Note: the PDK is modified. The flow below ran on IHP SG13G2 with a modified .lib file, in which the cells' delays, pin capacitances and power were randomly rescaled. The results are therefore not those of the original IHP SG13G2. The other PDK files (.lef, .gds, wire RC) are unchanged.

==> src/rtl/text_cursor_ctrl.sv <==
// UART-fed text cursor controller: decodes printable/control bytes into text RAM writes.
// Optional cursor blink is enabled by defining CURSOR_BLINK_EN.
module text_cursor_ctrl #(
    parameter int COLS      = 32,
    parameter int ROWS      = 4,
    parameter int BLINK_DIV = 25000000
) (
    input  logic                    clk,
    input  logic                    reset,
    input  logic [7:0]              rx_data,
    input  logic                    rx_valid,
    output logic                    wr_en,
    output logic [$clog2(ROWS)-1:0] wr_row,
    output logic [$clog2(COLS)-1:0] wr_col,
    output logic [7:0]              wr_data,
    output logic [$clog2(ROWS)-1:0] cur_row,
    output logic [$clog2(COLS)-1:0] cur_col,
    output logic                    busy,
    output logic                    drop_err,
    output logic                    cursor_vis
);
    localparam int RW = $clog2(ROWS);
    localparam int CW = $clog2(COLS);
    localparam int PW = RW + CW;
    localparam logic [PW:0] CELLS = (PW+1)'(ROWS * COLS);

    typedef enum logic {IDLE, CLEAR} state_t;
    state_t state;

    // Row-major linear position; power-of-two geometry makes +/-1 wrap for free.
    logic [PW-1:0] pos, pos_inc, pos_dec;
    logic [PW:0]   clr_cnt;
    logic          printable;

    assign pos       = {cur_row, cur_col};
    assign pos_inc   = pos + PW'(1);
    assign pos_dec   = pos - PW'(1);
    assign printable = (rx_data >= 8'h20) && (rx_data <= 8'h7E);

    always_ff @(posedge clk) begin
        if (reset) begin
            state    <= IDLE;
            cur_row  <= '0;
            cur_col  <= '0;
            wr_en    <= 1'b0;
            wr_row   <= '0;
            wr_col   <= '0;
            wr_data  <= '0;
            busy     <= 1'b0;
            drop_err <= 1'b0;
            clr_cnt  <= '0;
        end else begin
            wr_en <= 1'b0;
            case (state)
                IDLE: if (rx_valid) begin
                    if (printable) begin
                        wr_en              <= 1'b1;
                        wr_row             <= cur_row;
                        wr_col             <= cur_col;
                        wr_data            <= rx_data;
                        {cur_row, cur_col} <= pos_inc;
                    end else begin
                        case (rx_data)
                            8'h0D: cur_col <= '0;
                            8'h0A: cur_row <= cur_row + RW'(1);
                            8'h08: if (pos != '0) begin
                                {cur_row, cur_col} <= pos_dec;
                                {wr_row, wr_col}   <= pos_dec;
                                wr_data            <= 8'h20;
                                wr_en              <= 1'b1;
                            end
                            8'h0C: begin
                                // Cell 0 is written on entry so the sweep is exactly ROWS*COLS cycles.
                                state   <= CLEAR;
                                busy    <= 1'b1;
                                wr_en   <= 1'b1;
                                wr_row  <= '0;
                                wr_col  <= '0;
                                wr_data <= 8'h20;
                                clr_cnt <= (PW+1)'(1);
                            end
                            default: ;
                        endcase
                    end
                end
                CLEAR: begin
                    if (rx_valid) drop_err <= 1'b1;
                    if (clr_cnt == CELLS) begin
                        state   <= IDLE;
                        busy    <= 1'b0;
                        cur_row <= '0;
                        cur_col <= '0;
                    end else begin
                        wr_en            <= 1'b1;
                        {wr_row, wr_col} <= clr_cnt[PW-1:0];
                        wr_data          <= 8'h20;
                        clr_cnt          <= clr_cnt + (PW+1)'(1);
                    end
                end
                default: state <= IDLE;
            endcase
        end
    end

`ifdef CURSOR_BLINK_EN
    localparam int BW = (BLINK_DIV > 1) ? $clog2(BLINK_DIV) : 1;
    logic [BW-1:0] blink_cnt;
    logic [PW-1:0] last_pos;

    // A move restarts a full visible phase.
    always_ff @(posedge clk) begin
        if (reset) begin
            blink_cnt  <= '0;
            cursor_vis <= 1'b1;
            last_pos   <= '0;
        end else begin
            last_pos <= pos;
            if (pos != last_pos) begin
                blink_cnt  <= '0;
                cursor_vis <= 1'b1;
            end else if (blink_cnt == BW'(BLINK_DIV - 1)) begin
                blink_cnt  <= '0;
                cursor_vis <= ~cursor_vis;
            end else begin
                blink_cnt <= blink_cnt + BW'(1);
            end
        end
    end
`else
    assign cursor_vis = 1'b1;
`endif

endmodule
==> config.mk <==
export PLATFORM = ihp-sg13g2
export DESIGN_NAME = text_cursor_ctrl
export DESIGN_NICKNAME = d
export VERILOG_FILES = /design/src/rtl/text_cursor_ctrl.sv
export SDC_FILE = /design/constraint.sdc
export NUM_CORES = 1
export LEC_CHECK = 0
export ABC_AREA = 1
export BUFFER_PORTS_ARGS = -buffer_cell sg13g2_buf_2
export CORE_MARGIN = 17
export CORE_UTILIZATION = 45
export DETAILED_ROUTE_END_ITERATION = 12
export LIB_FILES = /design/modified/sg13g2_stdcell_typ_1p20V_25C.lib
export MAX_ROUTING_LAYER = Metal4
export PLACE_DENSITY = 0.7
export SLEW_MARGIN = 20
export SYNTH_ARGS = -nofsm -noshare
export SYNTH_HDL_FRONTEND = slang
export SYNTH_SLANG_ARGS = --single-unit
==> constraint.sdc <==
create_clock -name clk -period 1.3 [get_ports clk]
set_input_delay 0.065 -clock clk [delete_from_list [all_inputs] [get_ports clk]]
set_output_delay 0.065 -clock clk [all_outputs]
set_load 0.005 [all_outputs]
==> ihp-sg13g2_excerpts/config.mk <==
# Some lines of ihp-sg13g2/config.mk
# The design's config.mk overrides what is set with ?=.
export DONT_USE_CELLS += \
sg13g2_lgcp_1 \
sg13g2_sighold \
sg13g2_slgcp_1 \
sg13g2_dfrbp_2
export MIN_ROUTING_LAYER    ?= Metal2
export MAX_ROUTING_LAYER    ?= Metal5
==> ihp-sg13g2_excerpts/tech.lef <==
# Some lines of ihp-sg13g2/lef/sg13g2_tech.lef
LAYER Metal1
  TYPE ROUTING ;
  DIRECTION HORIZONTAL ;
  PITCH 0.42 ;
  WIDTH 0.16 ;
END Metal1
LAYER Metal2
  TYPE ROUTING ;
  DIRECTION VERTICAL ;
  PITCH 0.48 ;
  WIDTH 0.20 ;
END Metal2
LAYER Metal3
  TYPE ROUTING ;
  DIRECTION HORIZONTAL ;
  PITCH 0.42 ;
  WIDTH 0.20 ;
END Metal3
LAYER Metal4
  TYPE ROUTING ;
  DIRECTION VERTICAL ;
  PITCH 0.48 ;
  WIDTH 0.20 ;
END Metal4
LAYER Metal5
  TYPE ROUTING ;
  DIRECTION HORIZONTAL ;
  PITCH 0.42 ;
  WIDTH 0.20 ;
END Metal5
# Some lines of ihp-sg13g2/lef/sg13g2_stdcell.lef
SITE CoreSite
  CLASS CORE ;
  SIZE 0.48 BY 3.78 ;
END CoreSite
==> ihp-sg13g2_excerpts/setRC.tcl <==
# Some lines of ihp-sg13g2/setRC.tcl
# Resistance in kohm and capacitance in pF, per um of wire. Final timing uses extracted values instead.
set_layer_rc -layer Metal2 -resistance 2.53519E-03 -capacitance 1.69121E-04
set_layer_rc -layer Metal3 -resistance 1.54329E-03 -capacitance 1.82832E-04
set_layer_rc -layer Metal4 -resistance 6.31424E-04 -capacitance 1.66454E-04
set_layer_rc -layer Metal5 -resistance 6.84051E-04 -capacitance 8.57431E-05
set_wire_rc -signal -resistance 2.07259E-03 -capacitance 1.73072E-04
set_wire_rc -clock -resistance 2.48603E-03 -capacitance 1.44812E-04
==> ihp-sg13g2_excerpts/modified/cells.lib <==
/* Modified .lib (not the original IHP SG13G2 values) */
/* An excerpt, not the whole library; the values are the modified ones that the flow read. It holds,
   for a selection of cell families, the type with the most total area after synthesis of run 1.
   Some cells of the worst setup path after synthesis of run 1 are included. Delay tables are given
   for some arcs of that path, cut to the rows and columns near its slews and loads. Where several
   tables fit an arc's edges, the slowest sets its delay; tables that set no delay on this path are
   left out. The other tables are samples, cut to their first index points. Other cells, attributes
   and tables are omitted. */
/* /design/modified/sg13g2_stdcell_typ_1p20V_25C.lib (modified) */
library (sg13g2_stdcell_typ_1p20V_25C) {
  delay_model : table_lookup;
  capacitive_load_unit (1,pf);
  leakage_power_unit : "1pW";
  time_unit : "1ns";
  voltage_unit : "1V";
  input_threshold_pct_fall : 50;
  input_threshold_pct_rise : 50;
  nom_voltage : 1.2;
  output_threshold_pct_fall : 50;
  output_threshold_pct_rise : 50;
  slew_lower_threshold_pct_fall : 20;
  slew_lower_threshold_pct_rise : 20;
  slew_upper_threshold_pct_fall : 80;
  slew_upper_threshold_pct_rise : 80;
  power_lut_template (POWER_7x7ds1) {
    variable_1 : input_transition_time;
    variable_2 : total_output_net_capacitance;
  }
  lu_table_template (TIMING_DELAY_7x7ds1) {
    variable_1 : input_net_transition;
    variable_2 : total_output_net_capacitance;
  }
  power_lut_template (passive_POWER_7x1ds1) {
    variable_1 : input_transition_time;
  }
  cell (sg13g2_a21oi_1) {
    area : 9.072;
    cell_leakage_power : 72.1205;
    pin (Y) {
      direction : "output";
      function : "!((A1*A2)+B1)";
      internal_power () {
        related_pin : "B1";
        rise_power (POWER_7x7ds1) {
          index_1 ("0.0186, 0.0966");
          index_2 ("0.001, 0.0234");
          values ( \
            "0.00176382, 0.00211574", \
            "0.00171707, 0.00192001" \
          );
        }
      }
    }
    pin (A1) {
      direction : "input";
      capacitance : 0.00346601;
      rise_capacitance : 0.00343381;
      fall_capacitance : 0.00349821;
    }
    pin (A2) {
      direction : "input";
      capacitance : 0.00350691;
      rise_capacitance : 0.00356019;
      fall_capacitance : 0.00345363;
    }
    pin (B1) {
      direction : "input";
      capacitance : 0.00331003;
      rise_capacitance : 0.00339112;
      fall_capacitance : 0.00322896;
    }
  }
  cell (sg13g2_a21oi_2) {
    area : 14.5152;
    pin (Y) {
      direction : "output";
      function : "!((A1*A2)+B1)";
      timing () {
        related_pin : "B1";
        timing_sense : negative_unate;
        timing_type : combinational;
        when : "(A1 * !A2)";
        cell_fall (TIMING_DELAY_7x7ds1) {
          index_1 ("0.0186, 0.0966");
          index_2 ("0.001, 0.0468");
          values ( \
            "0.0174353, 0.0643015", \
            "0.0343323, 0.10439" \
          );
        }
      }
    }
    pin (A1) {
      direction : "input";
      capacitance : 0.006685;
      rise_capacitance : 0.00662183;
      fall_capacitance : 0.00674815;
    }
    pin (A2) {
      direction : "input";
      capacitance : 0.00699232;
      rise_capacitance : 0.00709706;
      fall_capacitance : 0.00688758;
    }
    pin (B1) {
      direction : "input";
      capacitance : 0.00648613;
      rise_capacitance : 0.0066489;
      fall_capacitance : 0.00632334;
    }
  }
  cell (sg13g2_and2_1) {
    area : 9.072;
    cell_leakage_power : 111.464;
    pin (X) {
      direction : "output";
      function : "(A*B)";
      timing () {
        related_pin : "A";
        timing_sense : positive_unate;
        timing_type : combinational;
        cell_rise (TIMING_DELAY_7x7ds1) {
          index_1 ("0.0186, 0.0966, 0.174");
          index_2 ("0.001, 0.0234");
          values ( \
            "0.0669605, 0.136433", \
            "0.0994721, 0.169927", \
            "0.120807, 0.192097" \
          );
        }
      }
    }
    pin (A) {
      direction : "input";
      capacitance : 0.00259341;
      rise_capacitance : 0.00259526;
      fall_capacitance : 0.00259155;
    }
    pin (B) {
      direction : "input";
      capacitance : 0.00258684;
      rise_capacitance : 0.00264129;
      fall_capacitance : 0.00253239;
    }
  }
  cell (sg13g2_buf_1) {
    area : 7.2576;
    cell_leakage_power : 78.3251;
    pin (X) {
      direction : "output";
      function : "A";
    }
    pin (A) {
      direction : "input";
      capacitance : 0.00192388;
      rise_capacitance : 0.00194882;
      fall_capacitance : 0.00189894;
    }
  }
  cell (sg13g2_buf_8) {
    area : 23.5872;
    pin (X) {
      direction : "output";
      function : "A";
      timing () {
        related_pin : "A";
        timing_sense : positive_unate;
        timing_type : combinational;
        cell_fall (TIMING_DELAY_7x7ds1) {
          index_1 ("0.0186, 0.0966");
          index_2 ("0.001, 0.1872, 0.312");
          values ( \
            "0.0706057, 0.144014, 0.184018", \
            "0.112222, 0.186985, 0.227056" \
          );
        }
      }
    }
    pin (A) {
      direction : "input";
      capacitance : 0.00728091;
      rise_capacitance : 0.00740252;
      fall_capacitance : 0.00715931;
    }
  }
  cell (sg13g2_dfrbpq_1) {
    area : 48.9888;
    cell_leakage_power : 239.943;
    pin (Q) {
      direction : "output";
      function : "IQ";
      timing () {
        related_pin : "CLK";
        timing_sense : non_unate;
        timing_type : rising_edge;
        cell_fall (TIMING_DELAY_7x7ds1) {
          index_1 ("0.0186, 0.0966");
          index_2 ("0.0234, 0.039");
          values ( \
            "0.219574, 0.255918", \
            "0.259196, 0.295683" \
          );
        }
      }
    }
    pin (CLK) {
      direction : "input";
      capacitance : 0.00227114;
      rise_capacitance : 0.00243487;
      fall_capacitance : 0.00208012;
      internal_power () {
        rise_power (passive_POWER_7x1ds1) {
          index_1 ("0.0186, 0.0966, 0.174");
          values ( \
            "0.00563387, 0.00543685, 0.00545032" \
          );
        }
      }
    }
    pin (D) {
      direction : "input";
      capacitance : 0.00116409;
      rise_capacitance : 0.00115581;
      fall_capacitance : 0.00117237;
    }
    pin (RESET_B) {
      direction : "input";
      capacitance : 0.00417106;
      rise_capacitance : 0.0041792;
      fall_capacitance : 0.00416427;
    }
    ff (IQ,IQN) {
      clear : "RESET_B'";
      clocked_on : "CLK";
      next_state : "D";
    }
  }
  cell (sg13g2_inv_1) {
    area : 5.4432;
    cell_leakage_power : 41.5821;
    pin (Y) {
      direction : "output";
      function : "!(A)";
      timing () {
        related_pin : "A";
        timing_sense : negative_unate;
        timing_type : combinational;
        cell_rise (TIMING_DELAY_7x7ds1) {
          index_1 ("0.0186, 0.0966");
          index_2 ("0.001, 0.0234, 0.039");
          values ( \
            "0.0289962, 0.119705, 0.180673", \
            "0.0561651, 0.179604, 0.243002" \
          );
        }
      }
    }
    pin (A) {
      direction : "input";
      capacitance : 0.00229396;
      rise_capacitance : 0.00233536;
      fall_capacitance : 0.00225257;
    }
  }
  cell (sg13g2_nand2_1) {
    area : 7.2576;
    cell_leakage_power : 77.9958;
    pin (Y) {
      direction : "output";
      function : "!(A*B)";
      internal_power () {
        related_pin : "B";
        rise_power (POWER_7x7ds1) {
          index_1 ("0.0186, 0.0966");
          index_2 ("0.001, 0.0234");
          values ( \
            "0.00180306, 0.00193944", \
            "0.00166205, 0.00181361" \
          );
        }
      }
    }
    pin (A) {
      direction : "input";
      capacitance : 0.00317452;
      rise_capacitance : 0.0032204;
      fall_capacitance : 0.00312864;
    }
    pin (B) {
      direction : "input";
      capacitance : 0.00327593;
      rise_capacitance : 0.00340563;
      fall_capacitance : 0.00314622;
    }
  }
  cell (sg13g2_nand2_2) {
    area : 10.8864;
    pin (Y) {
      direction : "output";
      function : "!(A*B)";
      timing () {
        related_pin : "A";
        timing_sense : negative_unate;
        timing_type : combinational;
        cell_rise (TIMING_DELAY_7x7ds1) {
          index_1 ("0.0186, 0.0966");
          index_2 ("0.001, 0.0468");
          values ( \
            "0.0222848, 0.0944955", \
            "0.0424794, 0.140994" \
          );
        }
      }
    }
    pin (A) {
      direction : "input";
      capacitance : 0.00615078;
      rise_capacitance : 0.00625264;
      fall_capacitance : 0.00604893;
    }
    pin (B) {
      direction : "input";
      capacitance : 0.00628444;
      rise_capacitance : 0.00654754;
      fall_capacitance : 0.00602135;
    }
  }
  cell (sg13g2_nor2_1) {
    area : 7.2576;
    cell_leakage_power : 48.9249;
    pin (Y) {
      direction : "output";
      function : "!(A+B)";
    }
    pin (A) {
      direction : "input";
      capacitance : 0.00282783;
      rise_capacitance : 0.00280133;
      fall_capacitance : 0.00285434;
    }
    pin (B) {
      direction : "input";
      capacitance : 0.00271473;
      rise_capacitance : 0.00278328;
      fall_capacitance : 0.00264617;
    }
  }
  cell (sg13g2_nor2_2) {
    area : 10.8864;
    pin (Y) {
      direction : "output";
      function : "!(A+B)";
      timing () {
        related_pin : "A";
        timing_sense : negative_unate;
        timing_type : combinational;
        cell_rise (TIMING_DELAY_7x7ds1) {
          index_1 ("0.0186, 0.0966, 0.174");
          index_2 ("0.001, 0.0234");
          values ( \
            "0.0535767, 0.144436", \
            "0.0853102, 0.186181", \
            "0.101443, 0.218593" \
          );
        }
      }
    }
    pin (A) {
      direction : "input";
      capacitance : 0.00539709;
      rise_capacitance : 0.00535457;
      fall_capacitance : 0.00543961;
    }
    pin (B) {
      direction : "input";
      capacitance : 0.00521202;
      rise_capacitance : 0.00534854;
      fall_capacitance : 0.00507548;
    }
  }
  cell (sg13g2_nor2b_2) {
    area : 12.7008;
    pin (Y) {
      direction : "output";
      function : "!(A+!B_N)";
      timing () {
        related_pin : "B_N";
        timing_sense : positive_unate;
        timing_type : combinational;
        cell_rise (TIMING_DELAY_7x7ds1) {
          index_1 ("0.174, 0.3294");
          index_2 ("0.001, 0.0468");
          values ( \
            "0.192889, 0.378306", \
            "0.243299, 0.43089" \
          );
        }
      }
    }
    pin (A) {
      direction : "input";
      capacitance : 0.00527463;
      rise_capacitance : 0.00542002;
      fall_capacitance : 0.00512926;
    }
    pin (B_N) {
      direction : "input";
      capacitance : 0.00249284;
      rise_capacitance : 0.00253427;
      fall_capacitance : 0.00245141;
    }
  }
  cell (sg13g2_o21ai_1) {
    area : 9.072;
    cell_leakage_power : 81.0496;
    pin (Y) {
      direction : "output";
      function : "!((A1+A2)*B1)";
      timing () {
        related_pin : "A1";
        timing_sense : negative_unate;
        timing_type : combinational;
        cell_rise (TIMING_DELAY_7x7ds1) {
          index_1 ("0.0186, 0.0966, 0.174");
          index_2 ("0.001, 0.0234, 0.039");
          values ( \
            "0.0942465, 0.315314, 0.466687", \
            "0.134441, 0.361005, 0.512778", \
            "0.160576, 0.400109, 0.552437" \
          );
        }
      }
    }
    pin (A1) {
      direction : "input";
      capacitance : 0.00300068;
      rise_capacitance : 0.00308312;
      fall_capacitance : 0.00291824;
    }
    pin (A2) {
      direction : "input";
      capacitance : 0.00297313;
      rise_capacitance : 0.00313951;
      fall_capacitance : 0.00280676;
    }
    pin (B1) {
      direction : "input";
      capacitance : 0.00285657;
      rise_capacitance : 0.00293666;
      fall_capacitance : 0.00277648;
    }
  }
  cell (sg13g2_tiehi) {
    area : 7.2576;
    cell_leakage_power : 27.8717;
    pin (L_HI) {
      direction : "output";
      function : "1";
    }
  }
  cell (sg13g2_xnor2_1) {
    area : 14.5152;
    cell_leakage_power : 165.552;
    pin (Y) {
      direction : "output";
      function : "!(A^B)";
      timing () {
        related_pin : "A";
        timing_sense : non_unate;
        timing_type : combinational;
        cell_rise (TIMING_DELAY_7x7ds1) {
          index_1 ("0.0186, 0.0966");
          index_2 ("0.001, 0.0234");
          values ( \
            "0.0533082, 0.182687", \
            "0.080299, 0.214211" \
          );
        }
      }
    }
    pin (A) {
      direction : "input";
      capacitance : 0.00601532;
      rise_capacitance : 0.00605083;
      fall_capacitance : 0.0059798;
    }
    pin (B) {
      direction : "input";
      capacitance : 0.00544449;
      rise_capacitance : 0.00546728;
      fall_capacitance : 0.0054217;
    }
  }
}
The following results are with the modified .lib, not the original.
[Word level (Yosys, flattened, before mapping)]
Cells that the tools add are included.
Storage, ports and cells
  output and inout port bits: 26
  bits in registers: 34
  logic and storage cells: 87
  bits of input ports: 11
Operators by class
  $add $sub $neg: 4
  reduce and logical (&&, ||, !) cells: 8
  equal/unequal tests: 14
  bitwise operators: 1
  multiplexer cells: 48
  order comparisons: 2
Operators by type and width (count)
  $mux 8: 8
  $pmux 8 s2: 3
  $pmux 5 s2: 4
  $mux 5: 7
  $eq 8x4->1 const B: 4
  $reduce_and 4->1: 5
  $ne 4x4->1 const B: 4
  $pmux 2 s2: 4
  $mux 2: 7
  $mux 1: 11
  $add 8x1->8 const B: 1
  $eq 8x8->1 const B: 1
  $ge 8x6->1 const B: 1
  $le 8x7->1 const B: 1
  $ne 2x2->1 const B: 4
  $pmux 1 s2: 4
  $add 7x1->7 const B: 1
  $reduce_bool 7->1: 1
  $sub 7x1->7 const B: 1
  $add 2x1->2 const B: 1
  $ne 2x1->1 const B: 1
  $reduce_and 2->1: 1
  $logic_and 1x1->1: 1
  $not 1->1: 1

[Logic depth before layout (Yosys ltp)]
Gate-level depths: netlist of run 1.
  depth after elaboration: 6
  mapped depth: 11

[Least setup slack after synthesis of run 1]
No wires, ideal clock.
  path kind: register to register
  start: register cur_col[0]
  end: register wr_col[3]
  path slack: -0.108 ns
  required time: 1.164 ns
  period minus slack after synthesis: 1.408 ns
  cell stages (with the launch flop): 9
  setup time: 0.136 ns
  arrival: 1.271 ns
  cells stage by stage: dfrbpq_1 nor2_2 nand4_1 nor3_2 nor2b_2 a21oi_2 buf_8 nand2_2 a21oi_2
Between the ends
  word-level cells in the longest chain between the ends: 6
Ends and longest elaborated chain
  from (decl): line 17  | output logic [$clog2(COLS)-1:0] cur_col,
  from (signal assigned): line 61  | {cur_row, cur_col} <= pos_inc;
  from (signal assigned): line 67  | {cur_row, cur_col} <= pos_dec;
  $sub 7x1->7: line 37  | assign pos_dec = pos - PW'(1);
  $mux 5: line 66  | 8'h08: if (pos != '0) begin
  $pmux 5 s2: line 63  | case (rx_data)
  $mux 5: line 56  | if (printable) begin
  $mux 5: line 55  | IDLE: if (rx_valid) begin
  $pmux 5 s2: line 54  | case (state)
  to (signal assigned): line 59  | wr_col <= cur_col;
  to (signal assigned): line 68  | {wr_row, wr_col} <= pos_dec;
  to (signal assigned): line 95  | {wr_row, wr_col} <= clr_cnt[PW-1:0];
  to (decl): line 14  | output logic [$clog2(COLS)-1:0] wr_col,
Parallel ways exist; a longest one is shown, timed or not. The select of a mux whose other input is x is not followed.
A chain may end at the register's enable or synchronous reset.

[Worst setup path after layout of run 1]
  start: register state
  end: register wr_data[2]
Between the ends
  word-level cells in the longest chain between the ends: 3
Ends and longest elaborated chain
  from (decl): line 28  | state_t state;
  from (signal assigned): line 42  | state <= IDLE;
  from (signal assigned): line 74  | state <= CLEAR;
  from (signal assigned): line 89  | state <= IDLE;
  $not 1->1
  $ne 4x4->1 (no line) / $ne 2x2->1 (equally long branches)
  $reduce_and 4->1 (no line)
  to (signal assigned): line 60  | wr_data <= rx_data;
  to (decl): line 15  | output logic [7:0] wr_data,
Parallel ways exist; a longest one is shown, timed or not.

[The excerpt's cells in the synthesized netlist of run 1]
Instances and area
  dfrbpq_1: count 33, total area 1616.6 um2
  nand2_1: count 51, total area 370.1 um2
  a21oi_1: count 35, total area 317.5 um2
  nand2_2: count 22, total area 239.5 um2
  a21oi_2: count 15, total area 217.7 um2
  nor2_1: count 25, total area 181.4 um2
  inv_1: count 26, total area 141.5 um2
  xnor2_1: count 7, total area 101.6 um2
  buf_1: count 8, total area 58.1 um2
  nor2_2: count 5, total area 54.4 um2
  buf_8: count 2, total area 47.2 um2
  o21ai_1: count 5, total area 45.4 um2
  nor2b_2: count 1, total area 12.7 um2
  and2_1: count 1, total area 9.1 um2
  tiehi: count 1, total area 7.3 um2
  other types (15): count 54, total area 558.5 um2
  total: count 291, total area 3978.6 um2

[Slew, load and delay along the worst setup path after synthesis of run 1]
No wires, ideal clock.
Launch
  path kind: register to register
  launch clock arrival: 0.0000 ns
Arc by arc
  dfrbpq_1: arc CLK to Q, transitions rise to fall, input transition 0.0000 ns, output load 0.0255 pF, arc delay 0.2149 ns, output arrival 0.2149 ns
  nor2_2: arc A to Y, transitions fall to rise, input transition 0.0890 ns, output load 0.0181 pF, arc delay 0.1584 ns, output arrival 0.3734 ns
  nand4_1: arc A to Y, transitions rise to fall, input transition 0.1331 ns, output load 0.0131 pF, arc delay 0.2139 ns, output arrival 0.5873 ns
  nor3_2: arc C to Y, transitions fall to rise, input transition 0.2043 ns, output load 0.0128 pF, arc delay 0.2026 ns, output arrival 0.7899 ns
  nor2b_2: arc B_N to Y, transitions rise to rise, input transition 0.1902 ns, output load 0.0066 pF, arc delay 0.2210 ns, output arrival 1.0109 ns
  a21oi_2: arc B1 to Y, transitions rise to fall, input transition 0.0762 ns, output load 0.0199 pF, arc delay 0.0563 ns, output arrival 1.0672 ns
  buf_8: arc A to X, transitions fall to fall, input transition 0.0705 ns, output load 0.0605 pF, arc delay 0.1220 ns, output arrival 1.1892 ns
  nand2_2: arc A to Y, transitions fall to rise, input transition 0.0441 ns, output load 0.0071 pF, arc delay 0.0396 ns, output arrival 1.2289 ns
  a21oi_2: arc A2 to Y, transitions rise to fall, input transition 0.0403 ns, output load 0.0012 pF, arc delay 0.0425 ns, output arrival 1.2714 ns
End of the path
  arrival: 1.2714 ns
  required time: 1.1636 ns
  path slack: -0.1078 ns

The following results are with the modified .lib, not the original.
==> impl_metrics.env, run 1 <==
export IMPL_status="finished with violations"
export IMPL_violations="setup timing"
export IMPL_p_clk_frac=0.302
export IMPL_hpwl_mm=6.74
export IMPL_die_h_um=128
export IMPL_wl_metal2_mm=4.68
export IMPL_fin_nets=462
export IMPL_antenna_found_initial=0
export IMPL_place_area_mm2=0.00498
export IMPL_p_sw_mw=0.402
export IMPL_synth_seq_area_share=0.406
export IMPL_area_growth_pct=39.8
export IMPL_ys_seq_elements=33
export IMPL_rsz0062_at_grt="yes"
export IMPL_drt_total_wl_mm=8.65
export IMPL_crit_arrival_ns=1.52
export IMPL_max_cap_violations=0
export IMPL_finalSetupTns_ns=-1.07
export IMPL_cts_root_buf="buf_4"
export IMPL_die_area_mm2=0.0164
export IMPL_gp_congestion=0.586
export IMPL_crit_path_end_kind="register"
export IMPL_clock_fmax_mhz=709
export IMPL_holdPathStages=3
export IMPL_grt_pass1_wl_mm=13.6
export IMPL_diodes=0
export IMPL_comb_power_share=0.167
export IMPL_drt_initial_drc_count=225
export IMPL_fillCellCount=451
export IMPL_synth_area_mm2=0.00398
export IMPL_rrSetupSlack_ns=-0.11
export IMPL_fin_ws_ns=-0.110
export IMPL_irDropWorstVdd_mv=2.61
export IMPL_io_pins=37
export IMPL_insertion_delay_ns=0.25
export IMPL_relSlewSlack=0.888
export IMPL_yosysWarnings=1
export IMPL_dr_wl_metal3_mm=3.61
export IMPL_cts_tree="built"
export IMPL_dp_cells=425
export IMPL_track_usage=0.103
export IMPL_layout_common_cells="buf_1 (71), buf_2 (47), nand2_2 (39)"
export IMPL_startpoint_type="register"
export IMPL_ant_nets=0
export IMPL_fin_crit_sh=1.08
export IMPL_grt_max_degree=9
export IMPL_rows=24
export IMPL_clk_pin_slew_worst_paths_ns=0.04
export IMPL_cp_max_fo=7
export IMPL_gr_total_overflow=0
export IMPL_path_class="register to register"
export IMPL_hp_class="input port to register"
export IMPL_fin_cells=456
export IMPL_grt_pass1_vias=2307
export IMPL_htreeDepth=3
export IMPL_finalSetupViolations=20
export IMPL_numCtsBuffers=9
export IMPL_wire_per_inst_um=19.0
export IMPL_drv_fanout=0
export IMPL_power_frac_seq=0.531
export IMPL_r2r_worst_path_cells=9
export IMPL_clockBufferDepth=2
export IMPL_die_w_um=128
export IMPL_p_leak_nw=116
export IMPL_synthDistinctLibCells=30
export IMPL_final_common_cell="buf_1"
export IMPL_tapCellCount=0
export IMPL_power_per_cell_area_mw_per_mm2=246
export IMPL_cts_sinks=33
export IMPL_worstPathRequired_ns=1.41
export IMPL_hold_viol=0
export IMPL_drc=0
export IMPL_vias_per_cell=5.15
export IMPL_firstDrtPassIters=4
export IMPL_drive_above_1_share=0.346
export IMPL_core_area_mm2=0.00849
export IMPL_synth_cells=291
export IMPL_design_area_mm2=0.00556
export IMPL_tightest_slew_ns=0.282
export IMPL_finish_utilization=0.655
export IMPL_wl_metal4_um=359
export IMPL_power_switching_share=0.294
export IMPL_portBuffers=34
export IMPL_via_count=2349
export IMPL_p_int_mw=0.965
export IMPL_min_period_ns=1.41
export IMPL_clock_skew_ns=0.00799
export IMPL_final_max_slew_viol_count=0
export IMPL_start_util=0.469
export IMPL_syn_avg_cell_area_um2=13.7
[repair_timing]
| action | 4_1_cts | 5_1_grt |
|---|---|---|
| resized for setup | 29 | 38 |
| endpoints found under the setup margin | 24 | 30 |
| pin swaps | 14 | 23 |
| hold buffers | 1 | 0 |
| gates cloned | 0 | 0 |
| hold endpoints to repair | 1 | 0 |
| setup buffers | 9 | 8 |
[through the flow]
stage / hold slack [ns] / setup WS (ns) / total power [mW]
finish: 0.0256 / -0.110 / 1.37
global route: 0.0245 / -0.182 / 1.46
CTS: 0.0187 / -0.0620 / 1.36
detailed placement: 0.254 / -0.131 / 0.935
global placement: 0.252 / -0.0991 / 0.931
floorplan: 0.144 / -0.101 / 0.864
[logic make-up (layout without fill, tap and decap cells)]
group	after synthesis	in the layout	share of synthesized area
XOR/XNOR	7	7	0.0255
AO/OA/AOI/OAI	67	67	0.180
flip-flops	33	33	0.406
AND/OR/NAND/NOR	140	140	0.307
other	2	35	0.00365
buffers and inverters	42	174	0.0775
[path summary, 6_finish.rpt]
kind,from,end
max,state,wr_data[2]
min,rx_valid,drop_err
max reg2reg,state,wr_data[2]
min reg2reg,clr_cnt[7],clr_cnt[7]
[area by class of cell]
type                            count  area, um2  area share
Multi-Input combinational cell    214       2180       0.391
Sequential cell                    33       1620       0.292
Timing Repair Buffer              128       1150       0.207
Tie cell                           35        254      0.0457
Inverter                           30        187      0.0336
Clock buffer                        9        131      0.0235
Clock inverter                      7       38.1     0.00685
[power groups by stage]
stage / logic [mW] / clock network (mW) / registers [mW]
2_1_floorplan: 0.130 / 0 / 0.734
3_3_place_gp: 0.198 / 0 / 0.733
4_1_cts: 0.215 / 0.424 / 0.725
3_5_place_dp: 0.201 / 0 / 0.734
5_1_grt: 0.255 / 0.475 / 0.727
6_report: 0.229 / 0.413 / 0.725
[Yosys cell counts (all sizes together)]
library cell   n  area share
o21ai          5       0.011
xnor2          7       0.026
nor4           1      0.0055
and2           1      0.0023
a21o           1      0.0032
nand3         12       0.027
nand2b        10       0.023
nand2         73        0.15
inv           30       0.044
buf           12       0.034
a21oi         50        0.13
nand3b         2      0.0064
nand4          1      0.0027
nor2b          5       0.012
dfrbpq        33        0.41
a221oi         1      0.0036
a22oi         10       0.027
nor3           5       0.015
tiehi          1      0.0018
tielo          1      0.0018
nor2          30       0.059
[layer usage]
layer | GRT usage | part of all wire
Metal2 | 0.193 | 0.54
Metal3 | 0.112 | 0.42
Metal4 | 0.00290 | 0.042
Metal5 | - | 0
[worst max-delay path: stages (launching register included)]
cell	delay, ns
dfrbpq_1	0.19
buf_2	0.14
inv_1	0.09
a22oi_1	0.12
nand2b_1	0.18
buf_1	0.13
a21oi_2	0.12
buf_4	0.17
nand2_2	0.07
a21oi_2	0.07
[state kept, by name (all words and copies together), names as in the netlist]
register	count
busy	1
clr_cnt	8
cur_col	5
cur_row	2
drop_err	1
state	1
wr_col	5
wr_data	7
wr_en	1
wr_row	2
Note: power is estimated with default switching activity, not from simulation.
==> inputs of run 2 (changes only) <==
--- a/config.mk
+++ b/config.mk
@@ -13,6 +13,7 @@
 export LIB_FILES = /design/modified/sg13g2_stdcell_typ_1p20V_25C.lib
 export MAX_ROUTING_LAYER = Metal4
 export PLACE_DENSITY = 0.7
+export REMOVE_ABC_BUFFERS = 1
 export SLEW_MARGIN = 20
 export SYNTH_ARGS = -nofsm -noshare
 export SYNTH_HDL_FRONTEND = slang
==> constraint.sdc (replaced) <==
create_clock -name clk -period 1.3 [get_ports clk]
set_input_delay 0.13 -clock clk [delete_from_list [all_inputs] [get_ports clk]]
set_output_delay 0.13 -clock clk [all_outputs]
set_load 0.005 [all_outputs]
The following results are with the modified .lib, not the original.
==> run 2 against run 1 <==
Effect of this change:
- the flow still finishes with violations (setup timing)
- register-to-register slack improved by 0.04 ns
- count of clock-buffer cells in the layout unchanged
- final cell count grew 1.1%
- clock power is essentially flat
- clock skew decreased by 0.00097 ns
- routed wire length rose by 3.4%
- power up 0.34%
- fmax rose by 2.5%
- non-clock buffer count grew 5
- sequential cell count did not move
- global-route usage grew 0.23 points
- via count up 0.55%
- critical path type unchanged
- critical endpoint is now cur_row[0]
==> impl_metrics.env, run 2 (synthesis gave the netlist of run 1 again) <==
export IMPL_vias_per_cell=5.12
export IMPL_die_area_mm2=0.0164
export IMPL_clock_fmax_mhz=727
export IMPL_dr_wl_metal3_mm=3.88
export IMPL_htreeDepth=3
export IMPL_hold_buffers=0
export IMPL_regMostFlops="clr_cnt"
export IMPL_track_usage=0.106
export IMPL_gr_total_overflow=0
export IMPL_fin_crit_sh=1.06
export IMPL_wl_metal4_um=445
export IMPL_drt_initial_drc_count=107
export IMPL_fin_ws_ns=-0.0753
export IMPL_status="finished with violations"
export IMPL_power_switching_share=0.295
export IMPL_slowest_delay_ns=0.21
export IMPL_drc=0
export IMPL_drt_total_wl_mm=8.94
export IMPL_dp_cells=428
export IMPL_io_pins=37
export IMPL_timing_rr_end="cur_row[0]"
export IMPL_r2r_worst_path_cells=11
export IMPL_ant_nets=0
export IMPL_path_delay_family="simple AND/OR/NAND/NOR gates"
export IMPL_path_class="register to register"
export IMPL_critPathBufInv=3
export IMPL_violations="setup timing"
export IMPL_relSlewSlack=0.904
export IMPL_p_total_mw=1.37
export IMPL_crit_slowest_cell="dfrbpq_2"
export IMPL_tapCellCount=0
export IMPL_die_w_um=128
export IMPL_reg_top3="clr_cnt x8, wr_data x7"
export IMPL_min_period_ns=1.38
export IMPL_crit_path_end_kind="register"
export IMPL_start_util=0.469
export IMPL_timing_rr_start="cur_col[0]"
export IMPL_grt_pass1_wl_mm=13.9
export IMPL_layout_common_cells="buf_1 (76), buf_2 (45), nand2_2 (38)"
export IMPL_worstPathRequired_ns=1.42
export IMPL_fillCellCount=467
export IMPL_min_to="clr_cnt[5]"
export IMPL_register_area_mm2=0.00162
export IMPL_clock_skew_ns=0.00702
export IMPL_finish_utilization=0.674
export IMPL_via_count=2362
export IMPL_cts_sinks=33
export IMPL_cp_max_fo=3
export IMPL_rrSetupSlack_ns=-0.08
export IMPL_rows=24
export IMPL_grt_pass1_vias=2361
export IMPL_cts_tree="built"
export IMPL_power_per_cell_area_mw_per_mm2=240
export IMPL_hpwl_mm=6.70
export IMPL_core_area_mm2=0.00849
export IMPL_firstDrtPassIters=4
export IMPL_cp_cell_sequence="buf_1, buf_2, nand2_1, nor2_2, nand2_2, buf_2, o21ai_1, a22oi_1, nor2_2, nand2_2, a21oi_2"
export IMPL_insertion_delay_ns=0.25
export IMPL_drv_fanout=0
export IMPL_clk_pin_slew_worst_paths_ns=0.04
export IMPL_rsz0062_at_grt="yes"
export IMPL_max_cap_violations=0
export IMPL_irDropWorstVdd_mv=3.07
export IMPL_crit_arrival_ns=1.49
export IMPL_grt_max_degree=9
export IMPL_fin_cells=461
export IMPL_multi_input_area_mm2=0.00221
export IMPL_p_int_mw=0.966
export IMPL_p_leak_nw=111
export IMPL_fin_nets=467
export IMPL_hold_viol=0
export IMPL_p_clk_frac=0.303
export IMPL_final_common_cell="buf_1"
export IMPL_power_frac_seq=0.530
export IMPL_tightest_slew_ns=0.240
export IMPL_wl_metal2_mm=4.61
export IMPL_p_sw_mw=0.405
export IMPL_hp_class="input port to register"
export IMPL_worstHoldStart="reset"
export IMPL_clockBufferDepth=2
export IMPL_diodes=0
export IMPL_finalSetupViolations=19
export IMPL_holdPathStages=2
export IMPL_drive_above_1_share=0.356
export IMPL_comb_power_share=0.168
export IMPL_wire_per_inst_um=19.4
export IMPL_gp_congestion=0.575
export IMPL_numCtsBuffers=9
export IMPL_cts_root_buf="buf_4"
export IMPL_final_max_slew_viol_count=0
export IMPL_largest_reg_flops=8
export IMPL_startpoint_type="register"
export IMPL_portBuffers=34
export IMPL_die_h_um=128
export IMPL_area_growth_pct=43.9
export IMPL_antenna_found_initial=0
run 2: cell count changes in the layout (fill, tap and decap cells not counted), moves of 2 or more:
cell	change
buf_16	+3
buf_1	+5
buf_2	-2
a21oi_2	+3
a21oi_1	-3
run 2: power by group through the flow:
stage          sequential (mW)  clock, mW  combinational (mW)
6_report                 0.726      0.415               0.230
5_1_grt                  0.728      0.484               0.256
3_5_place_dp             0.735          0               0.199
4_1_cts                  0.726      0.434               0.216
3_3_place_gp             0.735          0               0.197
2_1_floorplan            0.734          0               0.115
run 2: routing by layer:
metal,track usage,part of all wire
Metal3,0.118,0.43
Metal2,0.194,0.52
Metal4,0.00203,0.050
Metal5,-,0
run 2: how the worst max path moves through the flow:
stage               slack, ns  cells past startpoint  startpoint    endpoint
CTS                     -0.06                     10  clr_cnt[2]   wr_col[1]
finish                  -0.08                     11  cur_col[0]  cur_row[0]
detailed placement      -0.16                     10  rx_data[6]  clr_cnt[2]
global route            -0.18                     11  cur_col[0]  cur_row[0]
global placement        -0.12                     10  rx_data[1]  cur_col[1]
floorplan               -0.46                      6       state   wr_col[0]
run 2: repair_timing:
item	CTS	global route
setup endpoints to repair	27	30
resized for setup	30	43
setup buffers	9	8
pin swaps	8	19
run 2: per-stage QoR:
step | area (um2) | worst slack [ns] | hold WS (ns) | setup TNS, ns
floorplan | 4080 | -0.456 | 0.179 | -8.58
global placement | 5010 | -0.117 | 0.259 | -1.87
detailed placement | 5010 | -0.165 | 0.271 | -3.49
CTS | 5400 | -0.0559 | 0.0436 | -0.990
global route | 5730 | -0.180 | 0.0546 | -3.06
finish | 5730 | -0.0753 | 0.0747 | -0.467
run 2: cell type report:
type,instances,area share
inverters,30,0.0317
clock buffers,9,0.0228
repair buffers,133,0.225
flip-flops and latches,33,0.284
tie cells,35,0.0444
multi-input cells,214,0.386
clock inverters,7,0.00665
run 2: worst reg2reg max path: cells and delay by family, from the launching register on:
| family | cells | stage delay, ns |
|---|---|---|
| AND/OR/NAND/NOR | 5 | 0.45 |
| AO/OA/AOI/OAI | 3 | 0.32 |
| buffers and inverters | 3 | 0.27 |
| flip-flops | 1 | 0.21 |
==> inputs of run 3 (changes only) <==
--- a/config.mk
+++ b/config.mk
@@ -13,7 +13,9 @@
 export LIB_FILES = /design/modified/sg13g2_stdcell_typ_1p20V_25C.lib
 export MAX_ROUTING_LAYER = Metal4
 export PLACE_DENSITY = 0.7
+export RECOVER_POWER = 25
 export REMOVE_ABC_BUFFERS = 1
+export SKIP_CTS_REPAIR_TIMING = 1
 export SLEW_MARGIN = 20
 export SYNTH_ARGS = -nofsm -noshare
 export SYNTH_HDL_FRONTEND = slang
==> constraint.sdc (replaced) <==
create_clock -name clk -period 1.1 [get_ports clk]
set_input_delay 0.11 -clock clk [delete_from_list [all_inputs] [get_ports clk]]
set_output_delay 0.11 -clock clk [all_outputs]
set_load 0.005 [all_outputs]
The following results are with the modified .lib, not the original.
==> run 3 against run 2 <==
Effect of this change:
- the flow still finishes with violations (setup timing)
- via count decreased by 0.93%
- final cell count up 2.6%
- global-route usage decreased by 0.80 points
- sequential share of layout area rose by 0.14 points
- core utilization fell by 0.41 points
- critical path depth fell by 1
- largest power group unchanged
==> impl_metrics.env, run 3 (synthesis gave the netlist of run 1 again) <==
export IMPL_gr_total_overflow=0
export IMPL_vias_per_cell=4.95
export IMPL_die_area_mm2=0.0164
export IMPL_cp_cell_sequence="inv_2, nand3_1, nor4_2, a22oi_1, nand2b_2, buf_2, a21oi_2, buf_8, nand2b_1, a21oi_2"
export IMPL_regMostFlops="clr_cnt"
export IMPL_reg_top3="clr_cnt x8, wr_data x7"
export IMPL_p_int_mw=1.14
export IMPL_slowest_delay_ns=0.24
export IMPL_wire_per_inst_um=18.1
export IMPL_core_area_mm2=0.00849
export IMPL_diodes=0
export IMPL_comb_power_share=0.170
export IMPL_relSlewSlack=0.918
export IMPL_clockBufferDepth=2
export IMPL_cts_root_buf="buf_4"
export IMPL_fin_nets=479
export IMPL_p_leak_nw=112
export IMPL_numCtsBuffers=9
export IMPL_gp_congestion=0.575
export IMPL_rows=24
export IMPL_status="finished with violations"
export IMPL_fillCellCount=455
export IMPL_grt_max_degree=9
export IMPL_die_w_um=128
export IMPL_portBuffers=34
export IMPL_irDropWorstVdd_mv=3.50
export IMPL_p_clk_frac=0.294
export IMPL_power_switching_share=0.284
export IMPL_layout_common_cells="buf_1 (95), buf_2 (39), nand2_1 (37)"
export IMPL_drt_initial_drc_count=73
export IMPL_die_h_um=128
export IMPL_design_area_mm2=0.00569
export IMPL_firstDrtPassIters=4
export IMPL_violations="setup timing"
export IMPL_htreeDepth=3
export IMPL_grt_pass1_vias=2427
export IMPL_p_total_mw=1.60
export IMPL_power_per_cell_area_mw_per_mm2=281
export IMPL_cp_max_fo=5
export IMPL_finalSetupViolations=32
export IMPL_grt_pass1_wl_mm=13.2
export IMPL_drv_fanout=0
export IMPL_rsz0062_at_grt="yes"
export IMPL_place_area_mm2=0.00516
export IMPL_crit_arrival_ns=1.51
export IMPL_finish_utilization=0.670
export IMPL_insertion_delay_ns=0.25
export IMPL_path_class="register to register"
export IMPL_power_frac_seq=0.535
export IMPL_min_period_ns=1.39
export IMPL_track_usage=0.0978
export IMPL_dr_wl_metal3_mm=3.81
export IMPL_drive_above_1_share=0.298
export IMPL_start_util=0.469
export IMPL_startpoint_type="register"
export IMPL_fin_ws_ns=-0.292
export IMPL_fin_crit_sh=1.27
export IMPL_hold_viol=0
export IMPL_hpwl_mm=6.67
export IMPL_clk_pin_slew_worst_paths_ns=0.04
export IMPL_cts_sinks=33
export IMPL_crit_slowest_cell="nor4_2"
export IMPL_final_max_slew_viol_count=0
export IMPL_via_count=2340
export IMPL_ant_nets=0
export IMPL_clock_fmax_mhz=718
export IMPL_wl_metal4_um=299
export IMPL_area_growth_pct=43.0
export IMPL_antenna_found_initial=0
export IMPL_drt_total_wl_mm=8.54
export IMPL_tapCellCount=0
export IMPL_worstPathRequired_ns=1.22
export IMPL_crit_top_cell="a21oi_2"
export IMPL_crit_path_end_kind="register"
export IMPL_largest_reg_flops=8
export IMPL_io_pins=37
export IMPL_final_common_cell="buf_1"
export IMPL_wl_metal2_mm=4.43
export IMPL_cts_tree="built"
export IMPL_p_sw_mw=0.455
export IMPL_hp_class="input port to register"
export IMPL_clock_skew_ns=0.00521
export IMPL_tightest_slew_ns=0.205
export IMPL_max_cap_violations=0
export IMPL_drc=0
## run 3: area by class of cell
class | instances | area (um2) | share of cell area
Timing Repair Buffer | 145 | 1320 | 0.233
Inverter | 30 | 185 | 0.0325
Tie cell | 35 | 254 | 0.0446
Clock inverter | 7 | 38.1 | 0.00669
Sequential cell | 33 | 1620 | 0.285
Multi-Input combinational cell | 214 | 2140 | 0.376
Clock buffer | 9 | 131 | 0.0230
## run 3: worst max-delay path, delay by kind of cell, from the launching register on
kind            cells  cell delay [ns]
simple gates        4             0.51
buf+inv             3             0.27
flops               1             0.19
compound gates      3             0.30
## run 3: metal layers
layer   GRT usage  vias up  part of all wire
Metal5          -        -                 0
Metal4    0.00290        0             0.035
Metal3      0.119       52              0.45
Metal2      0.164      986              0.52
Metal1          -     1302                 -
## run 3: worst paths after layout
path                            slack [ns]  startpoint         to  depth (start not counted)
worst min-delay path                  0.07    rx_valid   drop_err                          3
worst max register to register       -0.29  clr_cnt[2]  wr_col[0]                         10
worst max-delay path                 -0.29  clr_cnt[2]  wr_col[0]                         10
worst min register to register        0.31    drop_err   drop_err                          2
## run 3: metrics by stage
step	TNS, ns	std cells	hold slack, ns	setup slack [ns]
after CTS	-6.64	464	0.0637	-0.251
after global placement	-7.15	448	0.285	-0.274
after floorplan	-14.93	312	0.159	-0.656
final	-7.30	473	0.0705	-0.292
after global routing	-9.98	473	0.0669	-0.383
after detailed placement	-8.32	448	0.299	-0.336
## run 3: power by group through the flow
stage / clock network, mW / registers [mW] / logic (mW)
floorplan: 0 / 0.867 / 0.135
global placement: 0 / 0.865 / 0.240
detailed placement: 0 / 0.866 / 0.245
CTS: 0.488 / 0.855 / 0.247
global route: 0.543 / 0.857 / 0.305
finish: 0.471 / 0.856 / 0.272
